--- config.mk ---
export PLATFORM = asap7
export DESIGN_NAME = image_sum_streamer
export DESIGN_NICKNAME = d
export VERILOG_FILES = /design/src/rtl/image_pkg.sv /design/src/rtl/stream_skid_fifo.sv /design/src/rtl/image_sum_streamer.sv
export SDC_FILE = /design/constraint.sdc
export NUM_CORES = 1
export LEC_CHECK = 0
export BUFFER_PORTS_ARGS = -buffer_cell BUFx2_ASAP7_75t_R
export CAP_MARGIN = 20
export CORE_MARGIN = 1
export CORE_UTILIZATION = 41
export CORNER = TC
export CTS_BUF_LIST = BUFx2_ASAP7_75t_R
export DETAILED_ROUTE_END_ITERATION = 7
export PLACE_DENSITY_LB_ADDON = 0.2
export SKIP_CTS_REPAIR_TIMING = 1
export SYNTH_ARGS = -nofsm -noshare
export SYNTH_HDL_FRONTEND = slang
export SYNTH_HIERARCHICAL = 1
export SYNTH_MINIMUM_KEEP_SIZE = 0
export SYNTH_SLANG_ARGS = --single-unit
--- constraint.sdc ---
# times in ps, capacitances in fF
create_clock -name clk -period 393 [get_ports clk]
set_clock_uncertainty 15 [all_clocks]
set_input_delay 78.6 -clock clk [delete_from_list [all_inputs] [get_ports clk]]
set_output_delay 78.6 -clock clk [all_outputs]
set_load 2 [all_outputs]
--- src/rtl/image_pkg.sv ---
// Shared definitions for the image adder result path.
//   PIX_W / IMG_ADDR_W / IMG_DEPTH : result RAM geometry
//   state_t                        : streamer FSM states
//   pix_t                          : one pixel sum
package image_pkg;
  localparam int PIX_W      = 8;
  localparam int IMG_ADDR_W = 6;
  localparam int IMG_DEPTH  = 64;

  typedef enum logic [1:0] {IDLE, READ, DRAIN} state_t;

  typedef logic [PIX_W-1:0] pix_t;
endpackage

--- src/rtl/stream_skid_fifo.sv ---
// 2-entry FIFO of {sof, eof, data}. The head entry is a register and drives
// the stream outputs directly, so the consumer sees flop outputs.
// Ports:
//   clk, rst                  : clock, synchronous active-high reset
//   push, push_sof/eof/data   : write one entry (never while full)
//   pop                       : remove head entry (ignored when empty)
//   head_sof/eof/data         : head entry contents
//   count, full, empty        : occupancy
module stream_skid_fifo #(
  parameter int DATA_W = 8
) (
  input  logic              clk,
  input  logic              rst,
  input  logic              push,
  input  logic              push_sof,
  input  logic              push_eof,
  input  logic [DATA_W-1:0] push_data,
  input  logic              pop,
  output logic              head_sof,
  output logic              head_eof,
  output logic [DATA_W-1:0] head_data,
  output logic [1:0]        count,
  output logic              full,
  output logic              empty
);
  logic              q1_sof, q1_eof;
  logic [DATA_W-1:0] q1_data;
  logic              pop_ok;

  assign full   = (count == 2'd2);
  assign empty  = (count == 2'd0);
  assign pop_ok = pop && !empty;

  always_ff @(posedge clk) begin
    if (rst) begin
      count     <= 2'd0;
      head_sof  <= 1'b0;
      head_eof  <= 1'b0;
      head_data <= '0;
      q1_sof    <= 1'b0;
      q1_eof    <= 1'b0;
      q1_data   <= '0;
    end else begin
      case ({push, pop_ok})
        2'b10: begin
          if (empty) begin
            {head_sof, head_eof, head_data} <= {push_sof, push_eof, push_data};
          end else begin
            {q1_sof, q1_eof, q1_data} <= {push_sof, push_eof, push_data};
          end
          count <= count + 2'd1;
        end
        2'b01: begin
          {head_sof, head_eof, head_data} <= {q1_sof, q1_eof, q1_data};
          count <= count - 2'd1;
        end
        2'b11: begin
          // With one entry the new word goes straight to the head;
          // with two the second entry advances and the new word backfills.
          if (count == 2'd1) begin
            {head_sof, head_eof, head_data} <= {push_sof, push_eof, push_data};
          end else begin
            {head_sof, head_eof, head_data} <= {q1_sof, q1_eof, q1_data};
            {q1_sof, q1_eof, q1_data}       <= {push_sof, push_eof, push_data};
          end
        end
        default: ;
      endcase
    end
  end
endmodule

--- src/rtl/image_sum_streamer.sv ---
// Streams one frame of the result RAM (2**ADDR_W pixels) as valid/ready
// beats with sof/eof markers, absorbing the 1-cycle RAM latency and
// consumer backpressure with a 2-entry skid FIFO.
// Ports:
//   clk, rst            : clock, synchronous active-high reset
//   start, busy, done   : frame control (start ignored while busy)
//   ram_en, ram_addr    : read request to result RAM
//   ram_dout            : RAM data, valid 1 cycle after ram_en
//   m_valid, m_ready    : output handshake
//   m_data, m_sof, m_eof: output beat
//   checksum            : only with IMAGE_SUM_STREAMER_CHECKSUM_EN defined;
//                         sum of streamed pixels, cleared on accepted start
module image_sum_streamer
  import image_pkg::*;
#(
  parameter int ADDR_W = IMG_ADDR_W,
  parameter int DATA_W = PIX_W
) (
  input  logic              clk,
  input  logic              rst,
  input  logic              start,
  output logic              busy,
  output logic              ram_en,
  output logic [ADDR_W-1:0] ram_addr,
  input  logic [DATA_W-1:0] ram_dout,
  output logic              m_valid,
  input  logic              m_ready,
  output logic [DATA_W-1:0] m_data,
  output logic              m_sof,
  output logic              m_eof,
  output logic              done
`ifdef IMAGE_SUM_STREAMER_CHECKSUM_EN
  ,
  output logic [DATA_W+ADDR_W-1:0] checksum
`endif
);
  localparam logic [ADDR_W-1:0] LAST = '1;

  state_t            state, state_n;
  logic [ADDR_W-1:0] cnt;
  logic              inflight;
  logic [ADDR_W-1:0] infl_addr;
  logic [1:0]        fifo_count;
  logic [1:0]        occ;
  logic              fifo_full, fifo_empty;
  logic              head_sof, head_eof;
  logic              pop, issue_ok;

  assign pop      = m_valid && m_ready;
  // Slots committed = stored entries + the read still in flight. A pop this
  // cycle frees a slot in time for the data that lands two cycles later.
  assign occ      = fifo_count + {1'b0, inflight};
  assign issue_ok = (occ < 2'd2) || ((occ == 2'd2) && pop);

  assign busy     = (state != IDLE);
  assign ram_addr = cnt;
  assign m_valid  = !fifo_empty;
  assign m_sof    = head_sof && !fifo_empty;
  assign m_eof    = head_eof && !fifo_empty;

  always_comb begin
    state_n = state;
    ram_en  = 1'b0;
    done    = 1'b0;
    case (state)
      IDLE:  if (start) state_n = READ;
      READ: begin
        if (issue_ok) begin
          ram_en = 1'b1;
          if (cnt == LAST) state_n = DRAIN;
        end
      end
      DRAIN: begin
        if (!inflight && fifo_empty) begin
          done    = 1'b1;
          state_n = IDLE;
        end
      end
      default: state_n = IDLE;
    endcase
  end

  always_ff @(posedge clk) begin
    if (rst) begin
      state     <= IDLE;
      cnt       <= '0;
      inflight  <= 1'b0;
      infl_addr <= '0;
    end else begin
      state    <= state_n;
      inflight <= ram_en;
      if (ram_en) begin
        infl_addr <= cnt;
        cnt       <= cnt + 1'b1;
      end
      if (state == IDLE && start) cnt <= '0;
    end
  end

  stream_skid_fifo #(.DATA_W(DATA_W)) u_fifo (
    .clk       (clk),
    .rst       (rst),
    .push      (inflight),
    .push_sof  (infl_addr == '0),
    .push_eof  (infl_addr == LAST),
    .push_data (ram_dout),
    .pop       (pop),
    .head_sof  (head_sof),
    .head_eof  (head_eof),
    .head_data (m_data),
    .count     (fifo_count),
    .full      (fifo_full),
    .empty     (fifo_empty)
  );

`ifdef IMAGE_SUM_STREAMER_CHECKSUM_EN
  // Width covers 2**ADDR_W full-scale pixels, so it cannot overflow.
  always_ff @(posedge clk) begin
    if (rst)                        checksum <= '0;
    else if (state == IDLE && start) checksum <= '0;
    else if (pop)                   checksum <= checksum + {{ADDR_W{1'b0}}, m_data};
  end
`endif
endmodule

==> results.json, run 1 <==
{
  "status": "finished clean",
  "route.m3.wl_um": 215,
  "drt-total-wl_um": 456,
  "place_congestion": 0.5171,
  "dieArea_um2": 101.0,
  "fin_setup_tns_ps": 0,
  "grt_overflow": 0,
  "setup.worst_path.class": "register to output pin",
  "fin_crit_sh": 0.9672,
  "routedLengthm2_um": 199,
  "route.detailed.drc": 0,
  "slew_viol_final": 0,
  "drtIter0Drc": 45,
  "synthesis.area_um2": 26.57,
  "ys_warn_count": 33,
  "power_mw": 0.2095,
  "clk_pin_slew_ps": 34,
  "arrival_ps": 287,
  "cap_viol_max_count": 0,
  "layout-drive-gt1-share": 0.3571,
  "vdd_drop_max_uv": 1760,
  "max_freq_mhz": 2631,
  "cp_max_fo": 12,
  "worstSetupStartpointType": "register",
  "min_from": "infl_addr[1]",
  "hold_path_class": "register to register",
  "track_usage": 0.05880,
  "start_util": 0.4245,
  "cts-buffers-inserted": 5,
  "min_period_ps": 380.1,
  "grt_first_pass_wirelength_um": 754,
  "n_fill_cell": 342,
  "syn_inst": 203,
  "worstSkewPairLatency_ps": 52,
  "clock-sinks": 37,
  "num_rows": 29,
  "first_pass_iters": 4,
  "cpPeakStageDelay_ps": 75,
  "syn_area_per_cell_um2": 0.1309,
  "postRouteAntennaNets": 0,
  "cts_root_buf": "BUFx2",
  "die_x_um": 10.05,
  "cts_tree": "built",
  "design_area_um2": 30.38,
  "syn_nets": 215,
  "max_slew_margin": 0.6657,
  "io_pins": 32,
  "clock_path_buffers": 2,
  "die_h_um": 10.05,
  "setup_violations": 0,
  "diodes": 0,
  "via_per_inst": 6.220,
  "tightest_slew_ps": 107.0,
  "rsz0062_at_grt": "false",
  "power_density_mw_per_mm2": 6895,
  "slowest_stage": "DFFHQNx2",
  "crit_required_ps": 299,
  "cts_max_level": 2,
  "worst_setup_path_end_kind": "output pin",
  "grt_start_max_net_pins": 23,
  "path_cells": "INVx1, NOR2x1, OA211x2, AO211x2, INVx8, BUFx2",
  "io_buffers": 31,
  "r2r_start": "u_fifo/count[0]",
  "wl_m4_um": 21,
  "num_vias": 1841,
  "hold_ws_ps": 38.55,
  "hold_viol_final": 0,
  "syn2layout_area_growth_pct": 14.38,
  "p_leak_nw": 25.91,
  "grt_pass1_vias": 1727,
  "startpoint": "u_fifo/count[1]",
  "core_um2": 62.58,
  "place_area_um2": 29.44,
  "avgRoutedWirePerCell_um": 1.541,
  "nets": 250,
  "dp_hpwl_um": 319.1
}
## through the flow
step | setup slack [ps] | std cells | util
finish | 12.89 | 296 | 0.4856
detailed placement | 48.89 | 284 | 0.4704
global placement | 50.29 | 284 | 0.4704
floorplan | 75.07 | 203 | -
global route | 2.751 | 296 | 0.4856
CTS | -16.15 | 291 | 0.4783
## path summary, 6_finish.rpt
path,to,cells past startpoint,slack (ps)
setup / recovery,ram_en,6,13
hold / removal,infl_addr[1],1,39
setup reg to reg,u_fifo/q1_data[4],7,60
hold reg to reg,infl_addr[1],1,39
## layout make-up
class	instances	area [µm²]	area share
sequential	37	10.80	0.3556
clock buffer	6	0.4374	0.01440
multi-input combinational	114	12.55	0.4131
tap	58	1.691	0.05566
timing repair buffer	38	2.872	0.09453
inverter	42	1.968	0.06478
clock inverter	1	0.05832	0.001919
## critical path: cells and delay by family (launching register included)
family	cells	cell delay [ps]
flip-flops	1	75
AO/OA/AOI/OAI	2	79
buffers and inverters	3	66
AND/OR/NAND/NOR	1	13
## flip-flops by register name (all words and copies together), names as in the netlist
signal and cells:
infl_addr 6, u_fifo/head_sof 1, u_fifo/count 2, u_fifo/q1_eof 1, ram_addr 6, u_fifo/head_data 8, state 2, u_fifo/q1_sof 1
u_fifo/head_eof 1, inflight 1, u_fifo/q1_data 8
## per-layer routing
metal	global-route usage	share of wire
M2	0.1297	0.44
M3	0.1113	0.47
M4	0.02245	0.046
M5	0.02426	0.044
M6	0	0
M7	0	0
## placed cells by master (no fill, tap or decap), types with 2 or more instances in the layout
cell type and instances:
OR2x2 2, AND3x1 4, BUFx3 7, BUFx2 37
OR4x1 4, AND4x1 2, INVx1 40, NAND2x1 11
AO32x1 10, OA211x2 15, AO21x1 11, AND2x2 7
AOI21x1 8, DFFHQNx1 36, OA21x2 7, AOI211x1 10
NOR2x1 3, OAI21x1 3, OR3x1 9
## report_power, final
part	internal (mW)	switching [mW]	total, mW
clock	0.0162	0.0355	0.0517
combinational	0.0166	0.0193	0.0360
sequential	0.118	0.00408	0.122
(Power assumes the default switching activity.)
==> run 2: changes to the inputs <==
--- a/config.mk
+++ b/config.mk
@@ -5,6 +5,7 @@
 export SDC_FILE = /design/constraint.sdc
 export NUM_CORES = 1
 export LEC_CHECK = 0
+export ABC_AREA = 1
 export BUFFER_PORTS_ARGS = -buffer_cell BUFx2_ASAP7_75t_R
 export CAP_MARGIN = 20
 export CORE_MARGIN = 1
==> constraint.sdc (replaced) <==
# times in ps, capacitances in fF
create_clock -name clk -period 348 [get_ports clk]
set_clock_uncertainty 15 [all_clocks]
set_input_delay 69.6 -clock clk [delete_from_list [all_inputs] [get_ports clk]]
set_output_delay 69.6 -clock clk [all_outputs]
set_load 2 [all_outputs]
==> run 2 against run 1 <==
Sequential power up 14%; die area up 33%; critical path depth unchanged; flip-flop and latch count unchanged; via count up 38%; worst hold slack worse by 28 ps; global-route usage up 0.37 points; core utilization down 1.7 points; clock power up 23%; non-clock buffer count up 6; critical endpoint unchanged; largest cell class unchanged.
==> results.json, run 2 <==
{
  "route.detailed.drc": 0,
  "die_h_um": 11.60,
  "max_slew_margin": 0.5586,
  "io_buffers": 31,
  "via_per_inst": 5.972,
  "postRouteAntennaNets": 0,
  "min_from": "rst",
  "arrival_ps": 252,
  "r2r_cells": 8,
  "place_congestion": 0.5149,
  "power_mw": 0.2916,
  "core_um2": 90.32,
  "start_util": 0.4184,
  "cts_tree": "built",
  "worst_setup_path_end_kind": "output pin",
  "holdPathEnd": "state[0]",
  "routedLengthm2_um": 266,
  "setup_violations": 0,
  "num_vias": 2532,
  "final_cell_mix": "AOI21x1 (54), INVx1 (44), OAI21x1 (42)",
  "power_density_mw_per_mm2": 6896,
  "track_usage": 0.06250,
  "syn_area_per_cell_um2": 0.1188,
  "hold_depth": 2,
  "hold_viol_final": 0,
  "dieArea_um2": 134.6,
  "fin_crit_sh": 0.9672,
  "clk_pin_slew_ps": 35,
  "r2r-end": "u_fifo/head_data[1]",
  "preCtsSetupSlack_ps": 19.19,
  "crit_required_ps": 263,
  "reg_top3": "u_fifo/head_data (8), u_fifo/q1_data (8)",
  "worstSkewPairLatency_ps": 55,
  "wl_m4_um": 41,
  "hold_path_class": "input pin to register",
  "final_util": 0.4681,
  "cts_max_level": 2,
  "worstSetupStartpointType": "register",
  "dp_hpwl_um": 495.4,
  "die_x_um": 11.60,
  "cp_max_fo": 17,
  "syn_inst": 318,
  "num_rows": 35,
  "synthesis.area_um2": 37.79,
  "hold_ws_ps": 10.79,
  "grt_first_pass_wirelength_um": 1108,
  "fin_ws_ps": 11.41,
  "min_period_ps": 336.6,
  "cts-buffers-inserted": 5,
  "drt-total-wl_um": 643,
  "r2r_slack_ps": 50,
  "vdd_drop_max_uv": 2001,
  "max_freq_mhz": 2971,
  "ys_warn_count": 33,
  "clock_path_buffers": 2,
  "cts_root_buf": "BUFx2",
  "tightest_slew_ps": 141.3,
  "diodes": 0,
  "avgRoutedWirePerCell_um": 1.517,
  "p_leak_nw": 37.11,
  "cap_viol_max_count": 0,
  "final_common_cell": "AOI21x1",
  "grt_overflow": 0,
  "syn_nets": 330,
  "layout-drive-gt1-share": 0.2542,
  "setup.worst_path.class": "register to output pin",
  "r2r_start": "u_fifo/count[0]",
  "clock-sinks": 37,
  "route.m3.wl_um": 312,
  "first_pass_iters": 2,
  "syn2layout_area_growth_pct": 11.88,
  "grt_pass1_vias": 2468,
  "slew_viol_final": 0,
  "drtIter0Drc": 46,
  "nets": 365,
  "grt_start_max_net_pins": 18,
  "status": "finished clean",
  "highest-signal-layer": "M5",
  "io_pins": 32
}
-- run 2: stage by stage --
stage	setup TNS (ps)	cell area, µm²	std cells
floorplan	0	37.79	318
CTS	-15.54	41.87	421
finish	0	42.28	424
global placement	0	41.29	413
detailed placement	0	41.29	413
global route	-1.829	42.28	424
-- run 2: layout make-up --
type / count / area, µm²
clock buffer: 5 / 0.3645
clock inverter: 3 / 0.2187
fill: 468 / 48.04
inverter: 57 / 2.829
multi-input combinational: 208 / 22.50
sequential: 37 / 10.80
tap: 70 / 2.041
timing repair buffer: 44 / 3.528
-- run 2: where the power goes --
group          switching (mW)  total, mW  internal [mW]
Sequential            0.00365      0.139          0.135
Combinational          0.0579     0.0896         0.0317
Clock                  0.0454     0.0634         0.0181
Total                   0.107      0.292          0.185
-- run 2: how the worst max path moves through the flow --
stage	startpoint	endpoint	slack (ps)	cells past startpoint
after floorplan	u_fifo/count[1]	ram_en	30	7
after global placement	u_fifo/count[0]	u_fifo/head_data[7]	28	9
after detailed placement	u_fifo/count[0]	u_fifo/head_data[7]	19	9
after CTS	u_fifo/count[0]	ram_en	-16	6
after global routing	u_fifo/count[0]	ram_en	-2	6
final	u_fifo/count[0]	ram_en	11	6
-- run 2: per-layer routing --
layer | track usage | vias to the layer above
M6 | 0 | 0
M4 | 0.01803 | 28
M3 | 0.1249 | 102
M7 | 0 | -
M2 | 0.1439 | 1332
M5 | 0.01745 | 0
M1 | - | 1070
-- run 2: critical path: stages, from the launching register on --
cell and delay, ps:
DFFHQNx1 64, BUFx10 35, INVx8 14, XOR2x2 35
NAND2x1 10, AOI21x1 16, BUFx3 23
==> run 3: changes to the inputs <==
--- a/config.mk
+++ b/config.mk
@@ -5,7 +5,6 @@
 export SDC_FILE = /design/constraint.sdc
 export NUM_CORES = 1
 export LEC_CHECK = 0
-export ABC_AREA = 1
 export BUFFER_PORTS_ARGS = -buffer_cell BUFx2_ASAP7_75t_R
 export CAP_MARGIN = 20
 export CORE_MARGIN = 1
@@ -13,7 +12,7 @@
 export CORNER = TC
 export CTS_BUF_LIST = BUFx2_ASAP7_75t_R
 export DETAILED_ROUTE_END_ITERATION = 7
-export PLACE_DENSITY_LB_ADDON = 0.2
+export PLACE_DENSITY_LB_ADDON = 0.25
 export SKIP_CTS_REPAIR_TIMING = 1
 export SYNTH_ARGS = -nofsm -noshare
 export SYNTH_HDL_FRONTEND = slang
==> run 3 against run 2 <==
Worst hold slack better by 14 ps; critical path depth down 1; power down 17%; critical path type unchanged; critical endpoint unchanged; largest power group unchanged.
==> results.json, run 3 (synthesized netlist as in run 1, its figures left out) <==
{
  "cts_root_buf": "BUFx2",
  "route.detailed.drc": 0,
  "dp_hpwl_um": 333.4,
  "dieArea_um2": 101.0,
  "cts_tree": "built",
  "clock-sinks": 37,
  "io_pins": 32,
  "place_congestion": 0.5083,
  "fin_crit_sh": 0.9928,
  "r2r_start": "u_fifo/count[0]",
  "slew_viol_final": 0,
  "avgRoutedWirePerCell_um": 1.584,
  "via_per_inst": 6.231,
  "holdPathEnd": "u_fifo/head_data[0]",
  "io_buffers": 31,
  "drtIter0Drc": 14,
  "die_h_um": 10.05,
  "core_um2": 62.58,
  "min_period_ps": 345.5,
  "final_cell_mix": "INVx1 (39), DFFHQNx1 (36), BUFx2 (35)",
  "hold_viol_final": 0,
  "grt_pass1_vias": 1787,
  "grt_overflow": 0,
  "grt_start_max_net_pins": 21,
  "rsz0062_at_grt": "true",
  "cts_max_level": 2,
  "clk_pin_slew_ps": 38,
  "worstSetupStartpointType": "register",
  "clock_path_buffers": 2,
  "reg_top3": "u_fifo/head_data (8), u_fifo/q1_data (8)",
  "arrival_ps": 261,
  "diodes": 0,
  "grt_use_m4": 0.02245,
  "cts-buffers-inserted": 5,
  "grt_first_pass_wirelength_um": 774,
  "gr-usage-m2": 0.1429,
  "syn2layout_area_growth_pct": 16.96,
  "top_usage_layer": "M2",
  "tightest_slew_ps": 83.66,
  "place_area_um2": 29.70,
  "r2r-end": "u_fifo/q1_data[5]",
  "hold_path_class": "input pin to register",
  "design_area_um2": 31.07,
  "first_pass_iters": 3,
  "track_usage": 0.06009,
  "worstSkewPairLatency_ps": 54,
  "num_rows": 29,
  "crit_required_ps": 263,
  "layout-drive-gt1-share": 0.3796,
  "hold_depth": 2,
  "setup.worst_path.class": "register to output pin",
  "max_slew_margin": 0.7386,
  "p_leak_nw": 27.09,
  "cap_viol_max_count": 0,
  "grt_use_m3": 0.1075,
  "final_common_cell": "INVx1",
  "r2r_cells": 8,
  "postRouteAntennaNets": 0,
  "nets": 256,
  "die_x_um": 10.05,
  "final_util": 0.4965,
  "start_util": 0.4245,
  "r2r_slack_ps": 31,
  "status": "finished clean",
  "max_freq_mhz": 2894,
  "n_fill_cell": 358,
  "power_density_mw_per_mm2": 7797,
  "drt-total-wl_um": 480,
  "setup_violations": 0,
  "num_vias": 1888,
  "vdd_drop_max_uv": 1413,
  "worst_setup_path_end_kind": "output pin",
  "min_from": "rst",
  "cp_max_fo": 6
}
run 3: worst max-delay path by stage:
stage,to,start,cells past startpoint
after floorplan,ram_en,u_fifo/count[1],7
after global placement,u_fifo/q1_data[1],u_fifo/count[1],7
after detailed placement,u_fifo/q1_data[4],u_fifo/count[1],7
after CTS,ram_en,u_fifo/count[1],6
after global routing,ram_en,u_fifo/count[1],5
final,ram_en,u_fifo/count[1],5
run 3: metrics by stage:
stage          hold WS [ps]  setup TNS (ps)  power (mW)  worst slack, ps  std cells
2_1_floorplan         38.36               0      0.1770            39.07        203
3_3_place_gp          39.84               0      0.1839            35.16        287
3_5_place_dp          40.01               0      0.1840            31.90        287
4_1_cts               24.61          -30.81      0.2414           -30.81        295
5_1_grt               22.03          -6.636      0.2498           -6.636        303
6_report              24.99               0      0.2423            2.513        303
run 3: per-layer routing:
metal | part of all wire | wire length, µm
M5 | 0.038 | 18
M7 | 0 | 0
M4 | 0.081 | 39
M6 | 0 | 0
M3 | 0.44 | 213
M2 | 0.43 | 207
run 3: worst max-delay path: stages, from the launching register on:
cell and delay (ps):
DFFHQNx2 75, AND2x4 30, OR4x1 38, AO211x2 36
INVx8 12, BUFx6f 17
run 3: power breakdown:
part | switching [mW] | total, mW | internal, mW
Clock | 0.0438 | 0.0616 | 0.0178
Combinational | 0.0225 | 0.0431 | 0.0205
Sequential | 0.00461 | 0.138 | 0.133
run 3: layout make-up:
class,count,area [µm²],share of cell area
Clock inverter,3,0.2041,0.006570
Inverter,42,1.983,0.06382
Clock buffer,5,0.3645,0.01173
Tap cell,58,1.691,0.05443
Multi-Input combinational cell,114,12.55,0.4040
Sequential cell,37,10.80,0.3477
Timing Repair Buffer,44,3.470,0.1117
